The PDK used here is ASAP7 with modified .lib files: the timing, capacitance and power values were changed, while the .lef, .gds and wire RC files are unchanged. All results below are for the modified .lib, and differ from what the original PDK gives.

==> src/rtl/fp_pkg.sv <==
// -----------------------------------------------------------------------------
// fp_pkg
// Shared constants, FSM state type and the field-packing helper for the
// FP32 normalize/pack back end.
// -----------------------------------------------------------------------------
package fp_pkg;

    localparam int unsigned FP32_EXP_W  = 8;
    localparam int unsigned FP32_MANT_W = 23;

    localparam logic [FP32_EXP_W-1:0] EXP_MAX        = 8'hFF;
    // Denormals behave as if their exponent were 1.
    localparam logic [FP32_EXP_W-1:0] EXP_DENORM_EFF = 8'd1;
    localparam logic [31:0]           POS_ZERO       = 32'h0000_0000;

    typedef enum logic [1:0] {
        IDLE,
        NORM,
        DONE
    } state_e;

    function automatic logic [31:0] fp_pack_word(
        input logic                   sign,
        input logic [FP32_EXP_W-1:0]  exp,
        input logic [FP32_MANT_W-1:0] frac
    );
        return {sign, exp, frac};
    endfunction

endpackage

==> src/rtl/fp_normalize_seq_if.sv <==
// -----------------------------------------------------------------------------
// fp_normalize_seq_if
// Upstream (sum/exponent/sign) and downstream (result) valid/ready handshakes.
//   slave  : the normalizer side (consumes operands, produces results)
//   master : the environment side (adder stage + result consumer)
// -----------------------------------------------------------------------------
interface fp_normalize_seq_if #(
    parameter int unsigned MANT_W = 23,
    parameter int unsigned EXP_W  = 8
);
    logic                    in_valid;
    logic                    in_ready;
    logic [MANT_W+1:0]       sum_mant;
    logic [EXP_W-1:0]        exp_in;
    logic                    sign_in;
    logic                    out_valid;
    logic                    out_ready;
    logic [EXP_W+MANT_W:0]   result;
    logic                    overflow;
    logic                    busy;

    modport slave (
        input  in_valid, sum_mant, exp_in, sign_in, out_ready,
        output in_ready, out_valid, result, overflow, busy
    );

    modport master (
        output in_valid, sum_mant, exp_in, sign_in, out_ready,
        input  in_ready, out_valid, result, overflow, busy
    );
endinterface

==> src/rtl/fp_pack.sv <==
// -----------------------------------------------------------------------------
// fp_pack
// Combinational decision for one NORM cycle: decides whether the current
// mant/exp state is terminal and, if so, what packed word to emit.
//   i_sign, i_exp, i_mant : current working registers
//   o_final               : this cycle finishes normalization
//   o_result, o_overflow  : packed word / exponent-overflow flag when final
// -----------------------------------------------------------------------------
module fp_pack
    import fp_pkg::*;
#(
    parameter int unsigned MANT_W = FP32_MANT_W,
    parameter int unsigned EXP_W  = FP32_EXP_W
) (
    input  logic                  i_sign,
    input  logic [EXP_W-1:0]      i_exp,
    input  logic [MANT_W+1:0]     i_mant,
    output logic [EXP_W+MANT_W:0] o_result,
    output logic                  o_overflow,
    output logic                  o_final
);

    logic [EXP_W-1:0] w_exp_inc;

    always_comb begin
        w_exp_inc  = i_exp + 1'b1;
        o_result   = POS_ZERO;
        o_overflow = 1'b0;
        o_final    = 1'b1;
        if (i_exp == EXP_MAX) begin
            // Inf/NaN input passes straight through.
            o_result = fp_pack_word(i_sign, EXP_MAX, i_mant[MANT_W-1:0]);
        end else if (i_mant == '0) begin
            o_result = POS_ZERO;
        end else if (i_mant[MANT_W+1]) begin
            // Carry out: one right shift, LSB truncated.
            if (w_exp_inc == EXP_MAX) begin
                o_result   = fp_pack_word(i_sign, EXP_MAX, '0);
                o_overflow = 1'b1;
            end else begin
                o_result = fp_pack_word(i_sign, w_exp_inc, i_mant[MANT_W:1]);
            end
        end else if (i_mant[MANT_W]) begin
            o_result = fp_pack_word(i_sign, i_exp, i_mant[MANT_W-1:0]);
        end else if (i_exp == EXP_DENORM_EFF) begin
            o_result = fp_pack_word(i_sign, '0, i_mant[MANT_W-1:0]);
        end else begin
            o_final = 1'b0;
        end
    end

endmodule

==> src/rtl/fp_normalize_seq.sv <==
// -----------------------------------------------------------------------------
// fp_normalize_seq
// Iterative normalizer + IEEE-754 single packer for the FP adder back end.
// One left shift per cycle on cancellation; carry, zero, Inf/NaN and
// already-normal sums finish in one cycle.
//   clk, rst_n : clock, asynchronous active-low reset
//   bus        : operand in (in_valid/in_ready), result out (out_valid/
//                out_ready), overflow flag and busy status
// -----------------------------------------------------------------------------
module fp_normalize_seq
    import fp_pkg::*;
#(
    parameter int unsigned MANT_W = FP32_MANT_W,
    parameter int unsigned EXP_W  = FP32_EXP_W
) (
    input logic               clk,
    input logic               rst_n,
    fp_normalize_seq_if.slave bus
);

    localparam int unsigned SUM_W = MANT_W + 2;
    localparam int unsigned RES_W = 1 + EXP_W + MANT_W;

    state_e             r_state;
    logic [SUM_W-1:0]   r_mant;
    logic [EXP_W-1:0]   r_exp;
    logic               r_sign;
    logic               r_in_ready;
    logic               r_out_valid;
    logic               r_busy;
    logic [RES_W-1:0]   r_result;
    logic               r_overflow;

    logic [RES_W-1:0]   w_result;
    logic               w_overflow;
    logic               w_final;

    fp_pack #(
        .MANT_W (MANT_W),
        .EXP_W  (EXP_W)
    ) u_pack (
        .i_sign     (r_sign),
        .i_exp      (r_exp),
        .i_mant     (r_mant),
        .o_result   (w_result),
        .o_overflow (w_overflow),
        .o_final    (w_final)
    );

    always_ff @(posedge clk or negedge rst_n) begin
        if (!rst_n) begin
            r_state     <= IDLE;
            r_mant      <= '0;
            r_exp       <= '0;
            r_sign      <= 1'b0;
            r_in_ready  <= 1'b1;
            r_out_valid <= 1'b0;
            r_busy      <= 1'b0;
            r_result    <= '0;
            r_overflow  <= 1'b0;
        end else begin
            unique case (r_state)
                IDLE: begin
                    if (bus.in_valid) begin
                        r_mant     <= bus.sum_mant;
                        r_exp      <= (bus.exp_in == '0) ? EXP_DENORM_EFF : bus.exp_in;
                        r_sign     <= bus.sign_in;
                        r_in_ready <= 1'b0;
                        r_busy     <= 1'b1;
                        r_state    <= NORM;
                    end
                end
                NORM: begin
                    if (w_final) begin
                        r_result    <= w_result;
                        r_overflow  <= w_overflow;
                        r_out_valid <= 1'b1;
                        r_state     <= DONE;
                    end else begin
                        // Exponent cannot drop below 1 here: fp_pack stops at 1.
                        r_mant <= r_mant << 1;
                        r_exp  <= r_exp - 1'b1;
                    end
                end
                DONE: begin
                    // No accept on this edge; in_ready is seen next cycle.
                    if (bus.out_ready) begin
                        r_out_valid <= 1'b0;
                        r_overflow  <= 1'b0;
                        r_busy      <= 1'b0;
                        r_in_ready  <= 1'b1;
                        r_state     <= IDLE;
                    end
                end
                default: begin
                    r_state <= IDLE;
                end
            endcase
        end
    end

    assign bus.in_ready  = r_in_ready;
    assign bus.out_valid = r_out_valid;
    assign bus.result    = r_result;
    assign bus.overflow  = r_overflow;
    assign bus.busy      = r_busy;

endmodule

==> src/flat_wrapper.sv <==
// flat-port wrapper written by rule: the top's interface ports become plain ports
module fp_normalize_seq_flat import fp_pkg::*;
#(
    parameter int unsigned MANT_W = FP32_MANT_W,
    parameter int unsigned EXP_W  = FP32_EXP_W
)
  (clk, rst_n, bus_in_valid, bus_sum_mant, bus_exp_in, bus_sign_in, bus_out_ready, bus_in_ready, bus_out_valid, bus_result, bus_overflow, bus_busy);
  fp_normalize_seq_if #(.MANT_W(MANT_W), .EXP_W(EXP_W)) bus_i ();
  input logic clk;
  input logic rst_n;
  input wire logic [$bits(bus_i.in_valid)-1:0] bus_in_valid;
  input wire logic [$bits(bus_i.sum_mant)-1:0] bus_sum_mant;
  input wire logic [$bits(bus_i.exp_in)-1:0] bus_exp_in;
  input wire logic [$bits(bus_i.sign_in)-1:0] bus_sign_in;
  input wire logic [$bits(bus_i.out_ready)-1:0] bus_out_ready;
  output wire logic [$bits(bus_i.in_ready)-1:0] bus_in_ready;
  output wire logic [$bits(bus_i.out_valid)-1:0] bus_out_valid;
  output wire logic [$bits(bus_i.result)-1:0] bus_result;
  output wire logic [$bits(bus_i.overflow)-1:0] bus_overflow;
  output wire logic [$bits(bus_i.busy)-1:0] bus_busy;
  assign bus_i.in_valid = bus_in_valid;
  assign bus_i.sum_mant = bus_sum_mant;
  assign bus_i.exp_in = bus_exp_in;
  assign bus_i.sign_in = bus_sign_in;
  assign bus_i.out_ready = bus_out_ready;
  assign bus_in_ready = bus_i.in_ready;
  assign bus_out_valid = bus_i.out_valid;
  assign bus_result = bus_i.result;
  assign bus_overflow = bus_i.overflow;
  assign bus_busy = bus_i.busy;
  fp_normalize_seq #(.MANT_W(MANT_W), .EXP_W(EXP_W)) u_core (.clk(clk), .rst_n(rst_n), .bus(bus_i));
endmodule
==> config.mk <==
export PLATFORM = asap7
export DESIGN_NAME = fp_normalize_seq_flat
export DESIGN_NICKNAME = d
export VERILOG_FILES = /design/src/rtl/fp_pkg.sv /design/src/rtl/fp_normalize_seq_if.sv /design/src/rtl/fp_pack.sv /design/src/rtl/fp_normalize_seq.sv /design/src/flat_wrapper.sv
export SDC_FILE = /design/constraint.sdc
export NUM_CORES = 1
export LEC_CHECK = 0
export BUFFER_PORTS_ARGS = -buffer_cell BUFx2_ASAP7_75t_R
export CAP_MARGIN = 10
export CORE_MARGIN = 1.5
export CORE_UTILIZATION = 46
export CORNER = WC
export CTS_BUF_LIST = BUFx2_ASAP7_75t_R
export DETAILED_ROUTE_END_ITERATION = 12
export MAX_ROUTING_LAYER = M5
export PLACE_DENSITY = 0.68
export SLEW_MARGIN = 15
export SYNTH_ARGS = -nofsm -noshare
export SYNTH_HDL_FRONTEND = slang
export SYNTH_SLANG_ARGS = --single-unit
export WC_NLDM_LIB_FILES = /design/modified/asap7sc7p5t_AO_RVT_SS_nldm_211120.lib /design/modified/asap7sc7p5t_INVBUF_RVT_SS_nldm_220122.lib /design/modified/asap7sc7p5t_OA_RVT_SS_nldm_211120.lib /design/modified/asap7sc7p5t_SIMPLE_RVT_SS_nldm_211120.lib /design/modified/asap7sc7p5t_SEQ_RVT_SS_nldm_220123.lib
==> constraint.sdc <==
# times in ps, capacitances in fF
create_clock -name clk -period 600 [get_ports clk]
set_input_delay 120 -clock clk [delete_from_list [all_inputs] [get_ports clk]]
set_output_delay 120 -clock clk [all_outputs]
set_load 1 [all_outputs]
==> asap7_excerpts/config.mk <==
# Some lines of asap7/config.mk
# The design's config.mk overrides what is set with ?=.
export DONT_USE_CELLS          = *x1p*_ASAP7* *xp*_ASAP7*
export DONT_USE_CELLS          += SDF* ICG*
export PLACE_DENSITY ?= 0.60
export MIN_ROUTING_LAYER       ?= M2
export MIN_CLK_ROUTING_LAYER   ?= M4
export MAX_ROUTING_LAYER       ?= M7
==> asap7_excerpts/tech.lef <==
# Some lines of asap7/lef/asap7_tech_1x_201209.lef
LAYER M2
  TYPE ROUTING ;
  DIRECTION HORIZONTAL ;
  WIDTH 0.018 ;
  PITCH 0.045 0.036 ;
END M2
LAYER M3
  TYPE ROUTING ;
  DIRECTION VERTICAL ;
  PITCH 0.036 ;
  WIDTH 0.018 ;
END M3
LAYER M4
  TYPE ROUTING ;
  DIRECTION HORIZONTAL ;
  PITCH 0.048 ;
  WIDTH 0.024 ;
END M4
LAYER M5
  TYPE ROUTING ;
  DIRECTION VERTICAL ;
  PITCH 0.048 ;
  WIDTH 0.024 ;
END M5
LAYER M6
  TYPE ROUTING ;
  DIRECTION HORIZONTAL ;
  PITCH 0.064 ;
  WIDTH 0.032 ;
END M6
LAYER M7
  TYPE ROUTING ;
  DIRECTION VERTICAL ;
  PITCH 0.064 ;
  WIDTH 0.032 ;
  TYPE ROUTING ;
  DIRECTION VERTICAL ;
END M7
# Some lines of asap7/lef/asap7sc7p5t_28_R_1x_220121a.lef
SITE asap7sc7p5t
  CLASS CORE ;
  SIZE 0.054 BY 0.270 ;
END asap7sc7p5t
==> asap7_excerpts/setRC.tcl <==
# Some lines of asap7/setRC.tcl
# Resistance in kohm and capacitance in fF, per um of wire. Final timing uses extracted values instead.
set_layer_rc -layer M2 -resistance 4.62311E-02 -capacitance 1.84542E-01
set_layer_rc -layer M3 -resistance 3.63251E-02 -capacitance 1.53955E-01
set_layer_rc -layer M4 -resistance 2.03083E-02 -capacitance 1.89434E-01
set_layer_rc -layer M5 -resistance 1.93005E-02 -capacitance 1.71593E-01
set_layer_rc -layer M6 -resistance 1.18619E-02 -capacitance 1.76146E-01
set_layer_rc -layer M7 -resistance 1.25311E-02 -capacitance 1.47030E-01
set_wire_rc -signal -resistance 3.23151E-02 -capacitance 1.73323E-01
set_wire_rc -clock -resistance 5.13971E-02 -capacitance 1.44549E-01
==> asap7_excerpts/modified/cells.lib <==
/* modified .lib: these are not the original PDK's values */
/* An excerpt, not the whole library; the values are the modified ones that the flow read. It holds,
   for a selection of cell families, the type with the most instances after synthesis (run 1). Some
   cells of the worst setup path after synthesis (run 1) are included. Delay tables are given for
   some arcs of that path, cut to the rows and columns near its slews and loads. Where several
   tables fit an arc's edges, the slowest sets its delay; tables that set no delay on this path are
   left out. Further tables are examples, with their first few index points only. All files have the
   units and conditions of the first. Other cells, attributes and tables are omitted. */
/* /design/modified/asap7sc7p5t_AO_RVT_SS_nldm_211120.lib (modified) */
library (asap7sc7p5t_AO_RVT_SS_nldm_211120) {
  delay_model : table_lookup;
  capacitive_load_unit (1,ff);
  leakage_power_unit : "1pW";
  time_unit : "1ps";
  voltage_unit : "1V";
  nom_voltage : 0.63;
  lu_table_template (delay_template_7x7_x1) {
    variable_1 : input_net_transition;
    variable_2 : total_output_net_capacitance;
  }
  power_lut_template (power_template_7x7_x1) {
    variable_1 : input_transition_time;
    variable_2 : total_output_net_capacitance;
  }
  cell (AOI21x1_ASAP7_75t_R) {
    area : 0.11664;
    leakage_power () {
      value : 2658.89;
    }
    pin (Y) {
      direction : output;
      function : "(!A1 * !B) + (!A2 * !B)";
      timing () {
        related_pin : "A1";
        timing_sense : negative_unate;
        timing_type : combinational;
        cell_rise (delay_template_7x7_x1) {
          index_1 ("5, 10");
          index_2 ("0.36, 0.72, 1.44");
          values ( \
            "7.82892, 9.42675, 12.5033", \
            "8.60171, 10.2112, 13.3322" \
          );
        }
      }
      internal_power () {
        related_pin : "B";
        when : "(!A1 * !A2)";
        rise_power (power_template_7x7_x1) {
          index_1 ("5, 10");
          index_2 ("0.36, 0.72, 1.44");
          values ( \
            "0.162528, 0.164518, 0.166454", \
            "0.159727, 0.160783, 0.163522" \
          );
        }
      }
    }
    pin (A1) {
      direction : input;
      capacitance : 0.977977;
    }
    pin (A2) {
      direction : input;
      capacitance : 0.841084;
    }
    pin (B) {
      direction : input;
      capacitance : 1.01303;
    }
  }
}
/* /design/modified/asap7sc7p5t_INVBUF_RVT_SS_nldm_220122.lib (modified) */
library (asap7sc7p5t_INVBUF_RVT_SS_nldm_211120) {
  lu_table_template (delay_template_7x7_x1) {
    variable_1 : input_net_transition;
    variable_2 : total_output_net_capacitance;
  }
  cell (BUFx2_ASAP7_75t_R) {
    area : 0.0729;
    leakage_power () {
      value : 2621.4;
    }
    pin (Y) {
      direction : output;
      function : "A";
    }
    pin (A) {
      direction : input;
      capacitance : 0.552085;
    }
  }
  cell (BUFx3_ASAP7_75t_R) {
    area : 0.08748;
    pin (Y) {
      direction : output;
      function : "A";
      timing () {
        related_pin : "A";
        timing_sense : positive_unate;
        timing_type : combinational;
        cell_fall (delay_template_7x7_x1) {
          index_1 ("10, 20, 40");
          index_2 ("5.76, 11.52, 23.04");
          values ( \
            "20.9207, 26.8162, 37.9908", \
            "23.0869, 28.9873, 40.1707", \
            "27.1864, 33.0844, 44.1881" \
          );
        }
      }
    }
    pin (A) {
      direction : input;
      capacitance : 0.640601;
    }
  }
  cell (INVx1_ASAP7_75t_R) {
    area : 0.04374;
    leakage_power () {
      value : 827.375;
    }
    pin (Y) {
      direction : output;
      function : "!A";
      timing () {
        related_pin : "A";
        timing_sense : negative_unate;
        timing_type : combinational;
        cell_rise (delay_template_7x7_x1) {
          index_1 ("5, 10");
          index_2 ("0.72, 1.44");
          values ( \
            "5.56418, 8.18905", \
            "6.55508, 9.19806" \
          );
        }
      }
    }
    pin (A) {
      direction : input;
      capacitance : 0.596129;
    }
  }
}
/* /design/modified/asap7sc7p5t_OA_RVT_SS_nldm_211120.lib (modified) */
library (asap7sc7p5t_OA_RVT_SS_nldm_211120) {
  lu_table_template (delay_template_7x7_x1) {
    variable_1 : input_net_transition;
    variable_2 : total_output_net_capacitance;
  }
  power_lut_template (power_template_7x7_x1) {
    variable_1 : input_transition_time;
    variable_2 : total_output_net_capacitance;
  }
  cell (OA211x2_ASAP7_75t_R) {
    area : 0.11664;
    leakage_power () {
      value : 2693.66;
    }
    pin (Y) {
      direction : output;
      function : "(A1 * B * C) + (A2 * B * C)";
      internal_power () {
        related_pin : "C";
        when : "(!A1 * A2 * B)";
        rise_power (power_template_7x7_x1) {
          index_1 ("5, 10, 20");
          index_2 ("1.44, 2.88, 5.76");
          values ( \
            "0.0966167, 0.0991486, 0.102749", \
            "0.0961624, 0.0987017, 0.102335", \
            "0.0953624, 0.0981034, 0.101686" \
          );
        }
      }
    }
    pin (A1) {
      direction : input;
      capacitance : 0.588273;
    }
    pin (A2) {
      direction : input;
      capacitance : 0.625824;
    }
    pin (B) {
      direction : input;
      capacitance : 0.474425;
    }
    pin (C) {
      direction : input;
      capacitance : 0.487703;
    }
  }
  cell (OAI22x1_ASAP7_75t_R) {
    area : 0.1458;
    pin (Y) {
      direction : output;
      function : "(!A1 * !A2) + (!B1 * !B2)";
      timing () {
        related_pin : "B1";
        timing_sense : negative_unate;
        timing_type : combinational;
        when : "(A1 * A2 * !B2)";
        cell_rise (delay_template_7x7_x1) {
          index_1 ("10, 20, 40");
          index_2 ("0.72, 1.44, 2.88");
          values ( \
            "10.5747, 13.1677, 18.3135", \
            "11.9942, 14.586, 19.7658", \
            "14.4809, 17.3607, 22.5769" \
          );
        }
      }
    }
    pin (A1) {
      direction : input;
      capacitance : 1.28228;
    }
    pin (A2) {
      direction : input;
      capacitance : 1.46223;
    }
    pin (B1) {
      direction : input;
      capacitance : 1.17023;
    }
    pin (B2) {
      direction : input;
      capacitance : 1.35001;
    }
  }
}
/* /design/modified/asap7sc7p5t_SIMPLE_RVT_SS_nldm_211120.lib (modified) */
library (asap7sc7p5t_SIMPLE_RVT_SS_nldm_211120) {
  lu_table_template (delay_template_7x7_x1) {
    variable_1 : input_net_transition;
    variable_2 : total_output_net_capacitance;
  }
  cell (AND3x1_ASAP7_75t_R) {
    area : 0.08748;
    pin (Y) {
      direction : output;
      function : "(A * B * C)";
      timing () {
        related_pin : "C";
        timing_sense : positive_unate;
        timing_type : combinational;
        cell_fall (delay_template_7x7_x1) {
          index_1 ("10, 20");
          index_2 ("0.72, 1.44, 2.88");
          values ( \
            "13.6318, 15.9514, 20.1509", \
            "15.7079, 18.0241, 22.2343" \
          );
        }
      }
    }
    pin (A) {
      direction : input;
      capacitance : 0.680348;
    }
    pin (B) {
      direction : input;
      capacitance : 0.633805;
    }
    pin (C) {
      direction : input;
      capacitance : 0.632825;
    }
  }
  cell (AND4x1_ASAP7_75t_R) {
    area : 0.10206;
    leakage_power () {
      value : 1037.55;
    }
    pin (Y) {
      direction : output;
      function : "(A * B * C * D)";
    }
    pin (A) {
      direction : input;
      capacitance : 0.685796;
    }
    pin (B) {
      direction : input;
      capacitance : 0.633567;
    }
    pin (C) {
      direction : input;
      capacitance : 0.629063;
    }
    pin (D) {
      direction : input;
      capacitance : 0.652836;
    }
  }
  cell (NAND2x1_ASAP7_75t_R) {
    area : 0.08748;
    leakage_power () {
      value : 887.313;
    }
    pin (Y) {
      direction : output;
      function : "(!A) + (!B)";
      timing () {
        related_pin : "A";
        timing_sense : negative_unate;
        timing_type : combinational;
        cell_rise (delay_template_7x7_x1) {
          index_1 ("5, 10, 20");
          index_2 ("0.72, 1.44");
          values ( \
            "12.6808, 16.7017", \
            "14.0737, 18.1291", \
            "17.0706, 21.1015" \
          );
        }
      }
    }
    pin (A) {
      direction : input;
      capacitance : 0.91565;
    }
    pin (B) {
      direction : input;
      capacitance : 0.9152;
    }
  }
  cell (NOR2x1_ASAP7_75t_R) {
    area : 0.08748;
    leakage_power () {
      value : 906.195;
    }
    pin (Y) {
      direction : output;
      function : "(!A * !B)";
      timing () {
        related_pin : "A";
        timing_sense : negative_unate;
        timing_type : combinational;
        cell_rise (delay_template_7x7_x1) {
          index_1 ("5, 10, 20");
          index_2 ("0.72, 1.44, 2.88");
          values ( \
            "9.34295, 12.4585, 18.6216", \
            "10.4365, 13.5751, 19.7636", \
            "12.3295, 15.4916, 21.7177" \
          );
        }
      }
    }
    pin (A) {
      direction : input;
      capacitance : 0.940205;
    }
    pin (B) {
      direction : input;
      capacitance : 0.955654;
    }
  }
  cell (OR3x1_ASAP7_75t_R) {
    area : 0.08748;
    leakage_power () {
      value : 973.409;
    }
    pin (Y) {
      direction : output;
      function : "(A) + (B) + (C)";
      timing () {
        related_pin : "A";
        timing_sense : positive_unate;
        timing_type : combinational;
        cell_fall (delay_template_7x7_x1) {
          index_1 ("10, 20");
          index_2 ("0.72, 1.44");
          values ( \
            "23.7874, 26.9927", \
            "25.0715, 28.276" \
          );
        }
      }
    }
    pin (A) {
      direction : input;
      capacitance : 0.637048;
    }
    pin (B) {
      direction : input;
      capacitance : 0.592647;
    }
    pin (C) {
      direction : input;
      capacitance : 0.593252;
    }
  }
  cell (TIEHIx1_ASAP7_75t_R) {
    area : 0.04374;
    leakage_power () {
      value : 0.744823;
    }
    pin (H) {
      direction : output;
      function : "1";
    }
  }
  cell (XNOR2x2_ASAP7_75t_R) {
    area : 0.16038;
    leakage_power () {
      value : 4034.35;
    }
    pin (Y) {
      direction : output;
      function : "(A * B) + (!A * !B)";
      timing () {
        related_pin : "A";
        timing_sense : positive_unate;
        timing_type : combinational;
        when : "B";
        cell_rise (delay_template_7x7_x1) {
          index_1 ("5, 10, 20");
          index_2 ("1.44, 2.88");
          values ( \
            "16.7575, 19.8501", \
            "17.4529, 20.5466", \
            "18.8236, 21.9116" \
          );
        }
      }
    }
    pin (A) {
      direction : input;
      capacitance : 1.00143;
    }
    pin (B) {
      direction : input;
      capacitance : 0.953258;
    }
  }
}
/* /design/modified/asap7sc7p5t_SEQ_RVT_SS_nldm_220123.lib (modified) */
library (asap7sc7p5t_SEQ_RVT_SS_nldm_220123) {
  lu_table_template (delay_template_7x7) {
    variable_1 : input_net_transition;
    variable_2 : total_output_net_capacitance;
  }
  power_lut_template (passive_power_template_7x1) {
    variable_1 : input_transition_time;
  }
  cell (DFFASRHQNx1_ASAP7_75t_R) {
    area : 0.37908;
    leakage_power () {
      value : 3924.3;
    }
    pin (QN) {
      direction : output;
      function : "IQN";
      timing () {
        related_pin : "CLK";
        timing_sense : non_unate;
        timing_type : rising_edge;
        cell_fall (delay_template_7x7) {
          index_1 ("5, 10");
          index_2 ("0.72, 1.44, 2.88");
          values ( \
            "41.7796, 46.6432, 54.0249", \
            "42.7322, 47.6068, 54.99" \
          );
        }
      }
    }
    pin (CLK) {
      direction : input;
      capacitance : 0.4904;
      internal_power () {
        when : "(!D * !RESETN * !SETN * !QN)";
        rise_power (passive_power_template_7x1) {
          index_1 ("5, 10");
          values ( \
            "0.176182, 0.174878" \
          );
        }
      }
    }
    pin (D) {
      direction : input;
      capacitance : 0.596426;
    }
    pin (RESETN) {
      direction : input;
      capacitance : 0.795548;
    }
    pin (SETN) {
      direction : input;
      capacitance : 1.15984;
    }
    ff (IQN,IQNN) {
      clear : "!SETN";
      clocked_on : "CLK";
      next_state : "!D";
      preset : "!RESETN";
    }
  }
}
# results with the modified .lib
* Word level (Yosys, flattened, before mapping)
Cells that the tools add are included.
Storage, ports and cells: register bits after elaboration 72
Cells by class: eq/ne operators 9, add/subtract/negate cells 2, reductions and logical operators 12, muxes and demuxes 36
Operators with widths (number):
- $mux W32 | 5
- $mux W25 | 2
- $pmux W25 S2 | 1
- $mux W31 | 1
- $logic_not A25 Y1 | 1
- $mux W8 | 3
- $eq A8 B8 Y1 const B | 2
- $pmux W8 S2 | 1
- $mux W1 | 15
- $reduce_and A3 Y1 | 4
- $add A8 B1 Y8 const B | 1
- $eq A8 B1 Y1 const B | 1
- $logic_not A8 Y1 | 1
- $ne A2 B2 Y1 const B | 4
- $pmux W1 S2 | 4
- $sub A8 B1 Y8 const B | 1
- $mux W2 | 3
- $pmux W2 S3 | 1
- $reduce_bool A2 Y1 | 3
- $reduce_and A2 Y1 | 2
- $eq A2 B1 Y1 const B | 1
- $eq A2 B2 Y1 const B | 1
- $logic_not A2 Y1 | 1

* Logic depth before layout (Yosys ltp)
Gate-level depths: netlist (run 1).
word-level depth 8, depth in mapped cells 10, gate-level depth less buffers 7

* Hierarchy
From an unflattened synthesis (run 1), not the netlist that was laid out.
Unflattened totals: cells, all modules 569, area total of the unflattened synthesis 72.011 sq um
By module, submodules not included:
- fp_normalize_seq | times used 1, cells each 399, area an instance 54.558 sq um, seq. area each 27.294 sq um
- fp_pack | times used 1, cells each 170, area an instance 17.452 sq um, seq. area each 0.000 sq um

* Worst setup path after synthesis (run 1)
OpenSTA, ideal clock, no wires.
kind reg2reg, from register u_core.r_exp[4], to register u_core.r_result[31], in the netlist u_core.bus.result[31], clock period less this slack 294.9 ps, library setup time 18.3 ps, data arrival time 276.6 ps, setup slack 305.1 ps, cell stages (with the launch flop) 10, cell sequence DFFASRHQNx1 BUFx3 OR5x1 OR3x1 BUFx3 AND3x1 OR3x1 BUFx2 BUFx3 OAI22x1
On the way: word-level cells in the longest chain between the ends 7, elaborated cells between the ends (all ways) 13, those cells by class eq/ne: 2; mux: 10; reduce/logical: 1
RTL lines:
- start: declaration | line fp_normalize_seq.sv:26 | logic [EXP_W-1:0] r_exp;
- start signal: assignment | line fp_normalize_seq.sv:66 | r_exp <= (bus.exp_in == '0) ? EXP_DENORM_EFF : bus.exp_in;
- start signal: assignment | line fp_normalize_seq.sv:82 | r_exp <= r_exp - 1'b1;
- $eq A8 B1 Y1 | line fp_pack.sv:45 | end else if (i_exp == EXP_DENORM_EFF) begin
- $mux W1 | line fp_pack.sv:45
- $mux W1 | line fp_pack.sv:43 | end else if (i_mant[MANT_W]) begin
- $mux W1 | line fp_pack.sv:35 | end else if (i_mant[MANT_W+1]) begin
- $mux W1 | line fp_pack.sv:33 | end else if (i_mant == '0) begin
- $mux W1 | line fp_pack.sv:30 | if (i_exp == EXP_MAX) begin
- $reduce_and A2 Y1 (no source line)
- end signal: assignment | line fp_normalize_seq.sv:75 | r_result <= w_result;
- end: declaration | line fp_normalize_seq.sv:31 | logic [RES_W-1:0] r_result;
Parallel ways exist; a longest one is shown, timed or not. A chain may end at the register's enable or synchronous reset.

* Final worst setup path (run 1)
from register u_core.r_exp[3], to register u_core.r_result[5], in the netlist u_core.bus.result[5]
On the way: word-level cells in the longest chain between the ends 7, elaborated cells between the ends (all ways) 16, those cells by class add/sub: 1; eq/ne: 3; mux: 11; reduce/logical: 1
RTL lines:
- parallel branches: the longest is 7 deep, another holds $add A8 B1 Y8
Several ways; the timed one is not identified.

* Cells and area after synthesis (run 1), for the excerpt's cell types
Cells by type:
- DFFASRHQNx1 | number 72, area of all instances 27.294 sq um
- INVx1 | number 52, area of all instances 2.274 sq um
- OR3x1 | number 37, area of all instances 3.237 sq um
- NAND2x1 | number 36, area of all instances 3.149 sq um
- AOI21x1 | number 33, area of all instances 3.849 sq um
- OA211x2 | number 31, area of all instances 3.616 sq um
- OAI22x1 | number 27, area of all instances 3.937 sq um
- BUFx2 | number 23, area of all instances 1.677 sq um
- AND4x1 | number 10, area of all instances 1.021 sq um
- AND3x1 | number 9, area of all instances 0.787 sq um
- BUFx3 | number 9, area of all instances 0.787 sq um
- NOR2x1 | number 5, area of all instances 0.437 sq um
- XNOR2x2 | number 3, area of all instances 0.481 sq um
- TIEHIx1 | number 1, area of all instances 0.044 sq um
- other types (15) | number 74, area of all instances 7.698 sq um
- total | number 422, area of all instances 60.288 sq um

* Slew, load and delay along the worst setup path after synthesis (run 1)
OpenSTA, ideal clock, no wires.
Start of the path: kind reg2reg, clock arrival at the launching flip-flop 0.0 ps
Arcs:
- DFFASRHQNx1 | arc CLK to QN, edge in and out rise to fall, slew at the input 0.0 ps, fanout 1, load 0.64 fF, cell delay 40.3 ps, arrival at the output 40.3 ps
- BUFx3 | arc A to Y, edge in and out fall to fall, slew at the input 17.7 ps, fanout 8, load 5.82 fF, cell delay 22.6 ps, arrival at the output 62.9 ps
- OR5x1 | arc E to Y, edge in and out fall to fall, slew at the input 15.7 ps, fanout 5, load 3.51 fF, cell delay 55.2 ps, arrival at the output 118.1 ps
- OR3x1 | arc C to Y, edge in and out fall to fall, slew at the input 31.8 ps, fanout 1, load 0.64 fF, cell delay 27.8 ps, arrival at the output 145.9 ps
- BUFx3 | arc A to Y, edge in and out fall to fall, slew at the input 10.5 ps, fanout 10, load 6.17 fF, cell delay 21.5 ps, arrival at the output 167.3 ps
- AND3x1 | arc C to Y, edge in and out fall to fall, slew at the input 16.4 ps, fanout 3, load 1.98 fF, cell delay 18.8 ps, arrival at the output 186.1 ps
- OR3x1 | arc A to Y, edge in and out fall to fall, slew at the input 14.0 ps, fanout 1, load 0.55 fF, cell delay 23.5 ps, arrival at the output 209.7 ps
- BUFx2 | arc A to Y, edge in and out fall to fall, slew at the input 10.3 ps, fanout 6, load 5.95 fF, cell delay 25.1 ps, arrival at the output 234.7 ps
- BUFx3 | arc A to Y, edge in and out fall to fall, slew at the input 21.5 ps, fanout 10, load 11.67 fF, cell delay 29.4 ps, arrival at the output 264.2 ps
- OAI22x1 | arc B1 to Y, edge in and out fall to rise, slew at the input 26.7 ps, fanout 1, load 0.60 fF, cell delay 12.4 ps, arrival at the output 276.6 ps
End of the path: data arrival time 276.6 ps, required time 581.7 ps, setup slack 305.1 ps

# results with the modified .lib
==> results of run 1 <==
power breakdown:
part           internal, mW  switching [mW]  total [mW]
sequential            0.162          0.0789       0.241
clock                0.0106          0.0407      0.0513
combinational         0.123           0.190       0.314
total                 0.296           0.310       0.606
per-stage QoR:
stage               hold slack, ps  utilization [%]  power (mW)
floorplan                     40.8                -       0.506
global placement              42.5             54.6       0.553
detailed placement            42.6             54.6       0.559
CTS                           41.5             55.5       0.610
global route                  42.6             55.5       0.637
finish                        41.0             55.5       0.606
worst max-delay path, cell delays in order (launching register included):
cell	delay, ps
DFFASRHQNx1	82
OR5x1	62
OR3x1	50
AND3x1	25
AOI21x1	47
BUFx2	96
OAI22x1	23
flip-flops by register name (all words and copies together) (netlist names):
register              count
u_core.bus.result        32
u_core.r_sign             1
u_core.bus.out_valid      1
u_core.r_state            2
u_core.bus.busy           1
u_core.r_exp              8
u_core.r_mant            25
u_core.bus.in_ready       1
u_core.bus.overflow       1
per-layer routing:
layer / track usage, % / share of wire [%] / vias to the layer above
M7: - / 0 / -
M6: - / 0 / 0
M5: 3.17 / 4.5 / 0
M4: 1.69 / 7.3 / 52
M3: 14.0 / 48 / 282
M2: 18.1 / 40 / 2480
M1: - / - / 1661
kinds of logic (layout without fill, tap and decap cells):
| group | after synthesis | in the layout | synth area share (%) |
|---|---|---|---|
| simple gates | 109 | 109 | 16.3 |
| xor+xnor | 3 | 3 | 0.798 |
| buf+inv | 87 | 148 | 8.39 |
| flops | 72 | 72 | 45.3 |
| compound gates | 150 | 150 | 29.2 |
| other cells | 1 | 72 | 0.0726 |
Yosys cell counts (all sizes together):
master | number | area (um^2)
AND2 | 3 | 0.262
AND3 | 9 | 0.787
AND4 | 10 | 1.02
AND5 | 1 | 0.117
AO21 | 14 | 1.22
AO22 | 1 | 0.131
AO32 | 2 | 0.233
AOI21 | 33 | 3.85
AOI22 | 5 | 0.729
BUF | 34 | 2.73
DFFASRHQN | 72 | 27.3
INV | 53 | 2.33
NAND2 | 36 | 3.15
NOR2 | 5 | 0.437
OA21 | 31 | 3.16
OA211 | 31 | 3.62
OA22 | 1 | 0.146
OAI21 | 5 | 0.583
OAI22 | 27 | 3.94
OR2 | 4 | 0.350
OR3 | 37 | 3.24
OR4 | 2 | 0.204
OR5 | 2 | 0.233
TIEHI | 1 | 0.0437
XNOR2 | 3 | 0.481
worst max path at each step:
stage	slack, ps	endpoint
finish	193	u_core.bus.result[5]
global route	178	u_core.bus.result[15]
CTS	199	u_core.bus.result[5]
detailed placement	206	u_core.bus.result[5]
global placement	212	u_core.bus.result[7]
floorplan	305	u_core.bus.result[31]
layout make-up:
class | instances | area (um^2)
Clock buffer | 10 | 0.729
Timing Repair Buffer | 79 | 5.80
Clock inverter | 6 | 0.379
Sequential cell | 72 | 27.3
Inverter | 53 | 2.33
Tie cell | 72 | 3.15
Fill cell | 723 | 56.2
Tap cell | 82 | 2.39
Multi-Input combinational cell | 262 | 27.9
==> qor.yml, run 1 <==
outcome: "finished, final reports clean"
wl_um: 1270
nNetsFinal: 587
tritoncts: "done"
grt_max_degree: 65
yosysSeqAreaShare_pct: 45.3
min_to: "u_core.bus.result[19]"
area_growth_syn_to_layout_pct: 16.1
yosysWarnings: 1
timing.final.crit_share_pct: 67.8
grt_pass1_vias: 4110
rrSetupSlack_ps: 193
startpoint: "u_core.r_exp[3]"
cts_resized: 0
grt_first_pass_wirelength_um: 2040
ys_types: 29
syn_inst: 422
reg2regPathDepth: 6
p_per_area_nw_per_um2: 8670
h-tree-depth: 3
min_path_cells: 1
clock_skew_ps: 5.76
cts_hold_repair.buffers: 0
place_hpwl_um: 936
setup_ws_ps: 193
clock.fmax_mhz: 2460
wl_per_cell_um: 2.00
layout-drive-gt1-share_pct: 30.5
avgViaCountPerCell: 7.04
stdcell_count: 636
io_pins: 74
gp_congestion: 0.606
cp_data_arrival_time_ps: 456
fp.dieH_um: 14.4
gr-usage-all-layers_pct: 9.79
clk_pin_slew_ps: 34
rsz0062_at_grt: "false"
irDropWorstVdd_v: 0.00259
regToRegEndpoint: "u_core.bus.result[5]"
dpl.cell_count: 620
grt-ovfl-total: 0
ys_seq_elements: 72
dr.pass1.iters: 4
min-delay-path-class: "reg -> reg"
finalSetupViolations: 0
die_width_um: 14.4
clock-sinks: 72
place_area_um2: 68.9
die_area_um2: 209
start_util_pct: 47.8
mostFrequentLayoutCell: "BUFx2"
crit_fanout: 24
hp-start: "u_core.bus.result[19]"
detail_route.iter0.violations: 120
required_ps: 649
critPathKind: "reg -> reg"
cts_buffers: 9
cap_violations: 0
final_area_um2: 70.0
rows: 41
num_vias: 4475
p_leak_nw: 666
cts_max_path_buffers: 2
place_ws_ps: 206
ant_nets: 0
syn_avg_cell_area_um2: 0.143
wl_m3_um: 608
io_buffers: 73
final_cell_mix: "BUFx2 (88), DFFASRHQNx1 (72), TIEHIx1 (72)"
ctsRootBufferMaster: "BUFx2"
core_um2: 126
dr_wl_m4_um: 93
drc: 0
insertion_delay_ps: 57
netlist_area_um2: 60.3
wl_m2_um: 513
postCtsSetupBuffers: 0
antenna_cells: 0
worst_pin_slew_ps: 221
report.final.hold_viol_count: 0
period_needed_ps: 407
start_kind: "flop"
cp-end-kind: "flop"
r2r_start: "u_core.r_exp[3]"
slew_headroom_pct: 30.8
fin_setup_tns_ps: 0
maxSlewViolCount: 0
Note: power is estimated with default switching activity, not from simulation.
==> run 2, diff against run 1 <==
- ABC_AREA: default -> 1
- PLACE_DENSITY: 0.68 -> 0.7
- clock period: 600 -> 373 ps (I/O delays scaled with it)
# results with the modified .lib
==> run 2 against run 1 <==
Compared with the run above:
- power is 84% higher
- clock power increased by 66%
- non-clock buffer count up 9
- flip-flop and latch count unchanged
- global-route usage up 0.30 points
- clock skew grew 1.1 ps
- core utilization shrank 1.4 points
- critical path type unchanged
- largest power group unchanged
- highest routed layer unchanged
==> qor.yml, run 2 <==
outcome: "finished, final reports clean"  # unchanged
cap_violations: 0  # unchanged
setup_ws_ps: 73.6  # was 193 ps
avgViaCountPerCell: 6.63  # was 7.04
yosysWarnings: 1  # unchanged
ant_nets: 0  # unchanged
ctsRootBufferMaster: "BUFx2"  # unchanged
crit_fanout: 11  # was 24
wl_um: 1430  # was 1270 um
p_leak_nw: 827  # was 666 nW
rows: 45  # was 41
grt_first_pass_wirelength_um: 2330  # was 2040 um
min-delay-path-class: "in -> reg"  # was reg -> reg
nNetsFinal: 701  # was 587
start_util_pct: 47.0  # was 47.8%
multi_input_area_um2: 37.1  # was 27.9 um^2
ys_top_cells_by_area: "DFFASRHQNx1 (39%), OAI21x1 (21%), NAND2x1 (6.5%)"  # was DFFASRHQNx1 (45%), OAI22x1 (6.5%), AOI21x1 (6.4%)
netlist_area_um2: 70.3  # was 60.3 um^2
p_per_area_nw_per_um2: 13800  # was 8670 nW/um^2
start_kind: "flop"  # unchanged
detail_route.iter0.violations: 113  # was 120
stdcell_count: 758  # was 636
cts_max_path_buffers: 2  # unchanged
io_pins: 74  # unchanged
insertion_delay_ps: 59  # was 57 ps
yosysMostFrequentCell: "OAI21x1"  # was DFFASRHQNx1
clock.fmax_mhz: 3340  # was 2460 MHz
slew_headroom_pct: 55.5  # was 30.8%
grt_pass1_vias: 4866  # was 4110
die_width_um: 15.4  # was 14.4 um
maxSlewViolCount: 0  # unchanged
syn_inst: 528  # was 422
mostFrequentLayoutCell: "OAI21x1"  # was BUFx2
finalSetupViolations: 0  # unchanged
ys_types: 30  # was 29
async_reset_ff_share_pct: 100  # unchanged
grt_max_degree: 53  # was 65
critPathKind: "reg -> reg"  # unchanged
gr-usage-all-layers_pct: 10.1  # was 9.79%
cp-end-kind: "flop"  # unchanged
drc: 0  # unchanged
ys_seq_elements: 72  # unchanged
fin_setup_tns_ps: 0  # unchanged
dpl.cell_count: 742  # was 620
worst_pin_slew_ps: 142  # was 221 ps
clock_skew_ps: 6.86  # was 5.76 ps
die_area_um2: 236  # was 209 um^2
rsz0062_at_grt: "false"  # unchanged
core_um2: 150  # was 126 um^2
cts_buffers: 9  # unchanged
required_ps: 413  # was 649 ps
cts_hold_repair.buffers: 0  # unchanged
final_area_um2: 80.9  # was 70.0 um^2
regArea_um2: 27.3  # unchanged
wl_per_cell_um: 1.89  # was 2.00 um
yosysSeqAreaShare_pct: 38.8  # was 45.3%
period_needed_ps: 299  # was 407 ps
num_vias: 5026  # was 4475
io_buffers: 73  # unchanged
area_growth_syn_to_layout_pct: 15.0  # was 16.1%
cts_resized: 0  # unchanged
final_cell_mix: "OAI21x1 (124), BUFx2 (87), DFFASRHQNx1 (72), TIEHIx1 (72), INVx1 (58)"  # was BUFx2 (88), DFFASRHQNx1 (72), TIEHIx1 (72)
clock-sinks: 72  # unchanged
synthFlopType: "DFFASRHQNx1"  # unchanged
synth_common_cells: "OAI21x1 (124), DFFASRHQNx1 (72), INVx1 (59)"  # was DFFASRHQNx1 (72), INVx1 (52), OR3x1 (37)
postCtsSetupBuffers: 0  # unchanged
fill_cells: 878  # was 723
fp.dieH_um: 15.4  # was 14.4 um
dr.pass1.iters: 3  # was 4
largest_register_ffs: 32  # unchanged
report.final.hold_viol_count: 0  # unchanged
place_hpwl_um: 1090  # was 936 um
layout-drive-gt1-share_pct: 23.5  # was 30.5%
antenna_cells: 0  # unchanged
timing.final.crit_share_pct: 80.3  # was 67.8%
post-synth-top-area-cell: "DFFASRHQNx1"  # unchanged
place_ws_ps: 80.8  # was 206 ps
cp_data_arrival_time_ps: 339  # was 456 ps
clk_pin_slew_ps: 33  # was 34 ps
irDropWorstVdd_v: 0.00458  # was 0.00259 V
gp_congestion: 0.592  # was 0.606
synth.top_cell.area_share_pct: 38.8  # was 45.3%
place_area_um2: 79.7  # was 68.9 um^2
tritoncts: "done"  # unchanged
syn_avg_cell_area_um2: 0.133  # was 0.143 um^2
grt-ovfl-total: 0  # unchanged
h-tree-depth: 3  # unchanged
[run 2: worst paths after layout]
kind	depth (start not counted)	endpoint	slack (ps)	startpoint
max in group asynchronous	2	u_core.r_mant[24]	238	rst_n
worst max-delay path	7	u_core.bus.overflow	74	u_core.r_exp[0]
worst max register to register	7	u_core.bus.overflow	74	u_core.r_exp[0]
worst min-delay path	2	u_core.r_sign	37	bus_sign_in
worst min register to register	1	u_core.bus.result[31]	37	u_core.r_sign
min in group asynchronous	1	u_core.bus.result[27]	38	rst_n
[run 2: logic make-up (layout without fill, tap and decap cells)]
group	after synthesis	count (layout)	synth area share (%)
buffers and inverters	98	167	8.38
AND/OR/NAND/NOR	141	141	18.2
XOR/XNOR	4	4	0.912
other	1	72	0.0622
flip-flops	72	72	38.8
AO/OA/AOI/OAI	212	212	33.6
[run 2: final cells by class]
class                           count  area share (%)
Multi-Input combinational cell    357            45.9
Sequential cell                    72            33.8
Timing Repair Buffer               88            8.33
Tie cell                           72            3.89
Inverter                           63            3.50
Tap cell                           90            3.25
Clock buffer                       11           0.992
Clock inverter                      5           0.415
[run 2: power by group]
part | internal (mW) | switching [mW]
Clock | 0.0183 | 0.0667
Combinational | 0.215 | 0.474
Sequential | 0.241 | 0.101
Total | 0.475 | 0.641
[run 2: through the flow]
stage | power (mW) | hold WS (ps) | utilization, %
after detailed placement | 1.04 | 43.8 | 53.3
after global placement | 1.03 | 42.8 | 53.3
after global routing | 1.18 | 30.9 | 54.1
after floorplan | 0.945 | 41.2 | -
final | 1.12 | 36.5 | 54.1
after CTS | 1.12 | 33.5 | 54.1
[run 2: worst max-delay path, cell delays in order, from the launching register on]
cell and delay, ps:
DFFASRHQNx1 77, NOR2x2 20, AND2x4 23, AOI21x1 14, NOR3x1 61, NAND2x1 45, OR2x2 28, OAI21x1 9
[run 2: per-layer routing]
metal | global-route usage [%] | part of all wire [%] | wire (um) | vias to the layer above
M7 | - | 0 | 0 | -
M1 | - | - | - | 1932
M4 | 2.02 | 8.2 | 118 | 63
M3 | 15.2 | 48 | 685 | 272
M6 | - | 0 | 0 | 0
M2 | 17.5 | 39 | 559 | 2759
M5 | 3.22 | 4.8 | 68 | 0
==> run 3, diff against run 2 <==
- PLACE_DENSITY: 0.7 -> 0.68
- clock period: 373 -> 280 ps (I/O delays scaled with it)
# results with the modified .lib
==> run 3 against run 2 <==
Compared with the run above:
- the flow now finishes with violations (setup timing)
- register-to-register slack lost 74 ps
- clock power grew 46%
- die area is the same
- via count grew 2.7%
- cell area grew 3.8%
- core utilization grew 2.0 points
- first-iteration DRC count shrank 6.2%
- global-route usage grew 0.24 points
- cell count grew 4.4%
- non-clock buffer count grew 33
- critical path type unchanged
- largest power group unchanged
- highest routed layer unchanged
==> qor.yml, run 3 (synthesized netlist as in run 2, its figures left out) <==
io_buffers: 73  # unchanged
grt-ovfl-total: 0  # unchanged
gr-usage-all-layers_pct: 10.3  # was 10.1%
clock_skew_ps: 6.87  # was 6.86 ps
worst_pin_slew_ps: 105  # was 142 ps
dr.pass1.iters: 2  # was 3
critPathKind: "reg -> reg"  # unchanged
crit_fanout: 32  # was 11
layout-drive-gt1-share_pct: 27.1  # was 23.5%
clock-sinks: 72  # unchanged
grt_pass1_vias: 4767  # was 4866
report.final.hold_viol_count: 0  # unchanged
fin_total_pwr_mw: 1.55  # was 1.12 mW
mostFrequentLayoutCell: "OAI21x1"  # unchanged
setup_ws_ps: -0.238  # was 73.6 ps
required_ps: 322  # was 413 ps
maxSlewViolCount: 0  # unchanged
die_area_um2: 236  # unchanged
clk_pin_slew_ps: 41  # was 33 ps
core_um2: 150  # unchanged
p_per_area_nw_per_um2: 18500  # was 13800 nW/um^2
min-delay-path-class: "in -> reg"  # unchanged
wl_per_cell_um: 1.86  # was 1.89 um
start_util_pct: 47.0  # unchanged
outcome: "complete, but fails checks"  # was finished, final reports clean
antenna_cells: 0  # unchanged
fp.dieH_um: 15.4  # unchanged
cp_data_arrival_time_ps: 322  # was 339 ps
io_pins: 74  # unchanged
cts_buffers: 9  # unchanged
num_vias: 5160  # was 5026
cp-end-kind: "flop"  # unchanged
detail_route.iter0.violations: 106  # was 113
timing.final.crit_share_pct: 100  # was 80.3%
period_needed_ps: 280  # was 299 ps
ant_nets: 0  # unchanged
area_growth_syn_to_layout_pct: 19.3  # was 15.0%
grt_max_degree: 34  # was 53
gp_congestion: 0.645  # was 0.592
place_area_um2: 82.6  # was 79.7 um^2
slew_headroom_pct: 67.0  # was 55.5%
grt_first_pass_wirelength_um: 2390  # was 2330 um
drc: 0  # unchanged
clock.fmax_mhz: 3570  # was 3340 MHz
finalSetupViolations: 1  # was 0
place_hpwl_um: 1130  # was 1090 um
ctsRootBufferMaster: "BUFx2"  # unchanged
cts_hold_repair.buffers: 0  # unchanged
wl_um: 1480  # was 1430 um
largest_register_ffs: 32  # unchanged
nNetsFinal: 734  # was 701
tritoncts: "done"  # unchanged
violations: "setup timing"
post-route-util_pct: 56.1  # was 54.1%
final_cell_mix: "OAI21x1 (124), BUFx2 (113), DFFASRHQNx1 (72), TIEHIx1 (72), INVx1 (58)"  # was OAI21x1 (124), BUFx2 (87), DFFASRHQNx1 (72), TIEHIx1 (72), INVx1 (58)
cap_violations: 0  # unchanged
p_leak_nw: 897  # was 827 nW
hp-start: "bus_sign_in"  # unchanged
h-tree-depth: 3  # unchanged
rsz0062_at_grt: "true"  # was false
rows: 45  # unchanged
die_width_um: 15.4  # unchanged
startpoint: "u_core.r_exp[1]"  # was u_core.r_exp[0]
r2r_start: "u_core.r_exp[1]"  # was u_core.r_exp[0]
cts_max_path_buffers: 2  # unchanged
start_kind: "flop"  # unchanged
place_ws_ps: 12.1  # was 80.8 ps
avgViaCountPerCell: 6.52  # was 6.63
irDropWorstVdd_v: 0.00477  # was 0.00458 V
final_area_um2: 83.9  # was 80.9 um^2
insertion_delay_ps: 60  # was 59 ps
-- run 3: cell types whose count changed in the layout (fill, tap and decap cells not counted), sizes merged --
cell	delta
BUF	+31
INV	+2
-- run 3: worst paths after layout --
kind	to	slack, ps	cells past startpoint
setup / recovery	u_core.bus.result[7]	-0.2	9
hold / removal	u_core.r_sign	12	2
setup reg to reg	u_core.bus.result[7]	-0.2	9
hold reg to reg	u_core.bus.result[25]	42	1
max in group asynchronous	u_core.r_mant[19]	185	2
min in group asynchronous	u_core.bus.result[25]	14	1
-- run 3: per-stage QoR --
| stage | TNS [ps] | hold WS, ps | std cells |
|---|---|---|---|
| 6_report | -0.238 | 12.1 | 791 |
| 5_1_grt | -12.9 | 6.70 | 791 |
| 4_1_cts | 0 | 9.82 | 790 |
| 3_5_place_dp | 0 | 43.5 | 774 |
| 3_3_place_gp | 0 | 42.8 | 774 |
| 2_1_floorplan | 0 | 33.7 | 599 |
-- run 3: final cells by class --
class                   instances  area, um^2
flip-flops and latches         72        27.3
clock inverters                 7       0.583
fillers                       877        65.7
well taps                      90        2.62
repair buffers                121        9.68
inverters                      63        2.83
tie cells                      72        3.15
clock buffers                   9       0.656
multi-input cells             357        37.1
-- run 3: worst max-delay path, stage by stage, from the launching register on --
cell and delay [ps]:
DFFASRHQNx1 68, NOR2x2 20, AND2x4 23, AND3x4 26
NOR2x2 18, INVx2 9, BUFx10 26, NAND2x1 30
OAI21x1 13, OAI21x1 11
-- run 3: per-layer routing --
| layer | share of wire (%) | global-route usage [%] | routed length, um |
|---|---|---|---|
| M2 | 40 | 19.1 | 591 |
| M3 | 47 | 15.0 | 694 |
| M4 | 8.8 | 1.90 | 130 |
| M5 | 4.0 | 2.87 | 59 |
| M6 | 0 | - | 0 |
| M7 | 0 | - | 0 |
-- run 3: report_power, final --
group / internal, mW / switching (mW) / total (mW)
clock network: 0.0246 / 0.0995 / 0.124
logic: 0.324 / 0.711 / 1.04
registers: 0.321 / 0.0717 / 0.393
total: 0.669 / 0.882 / 1.55
-- run 3: what timing repair did --
item | in CTS | in global routing
endpoints found under the hold margin | 0 | 0
setup endpoints to repair | 0 | 8
gates resized for setup | 0 | 0
setup buffers | 0 | 1
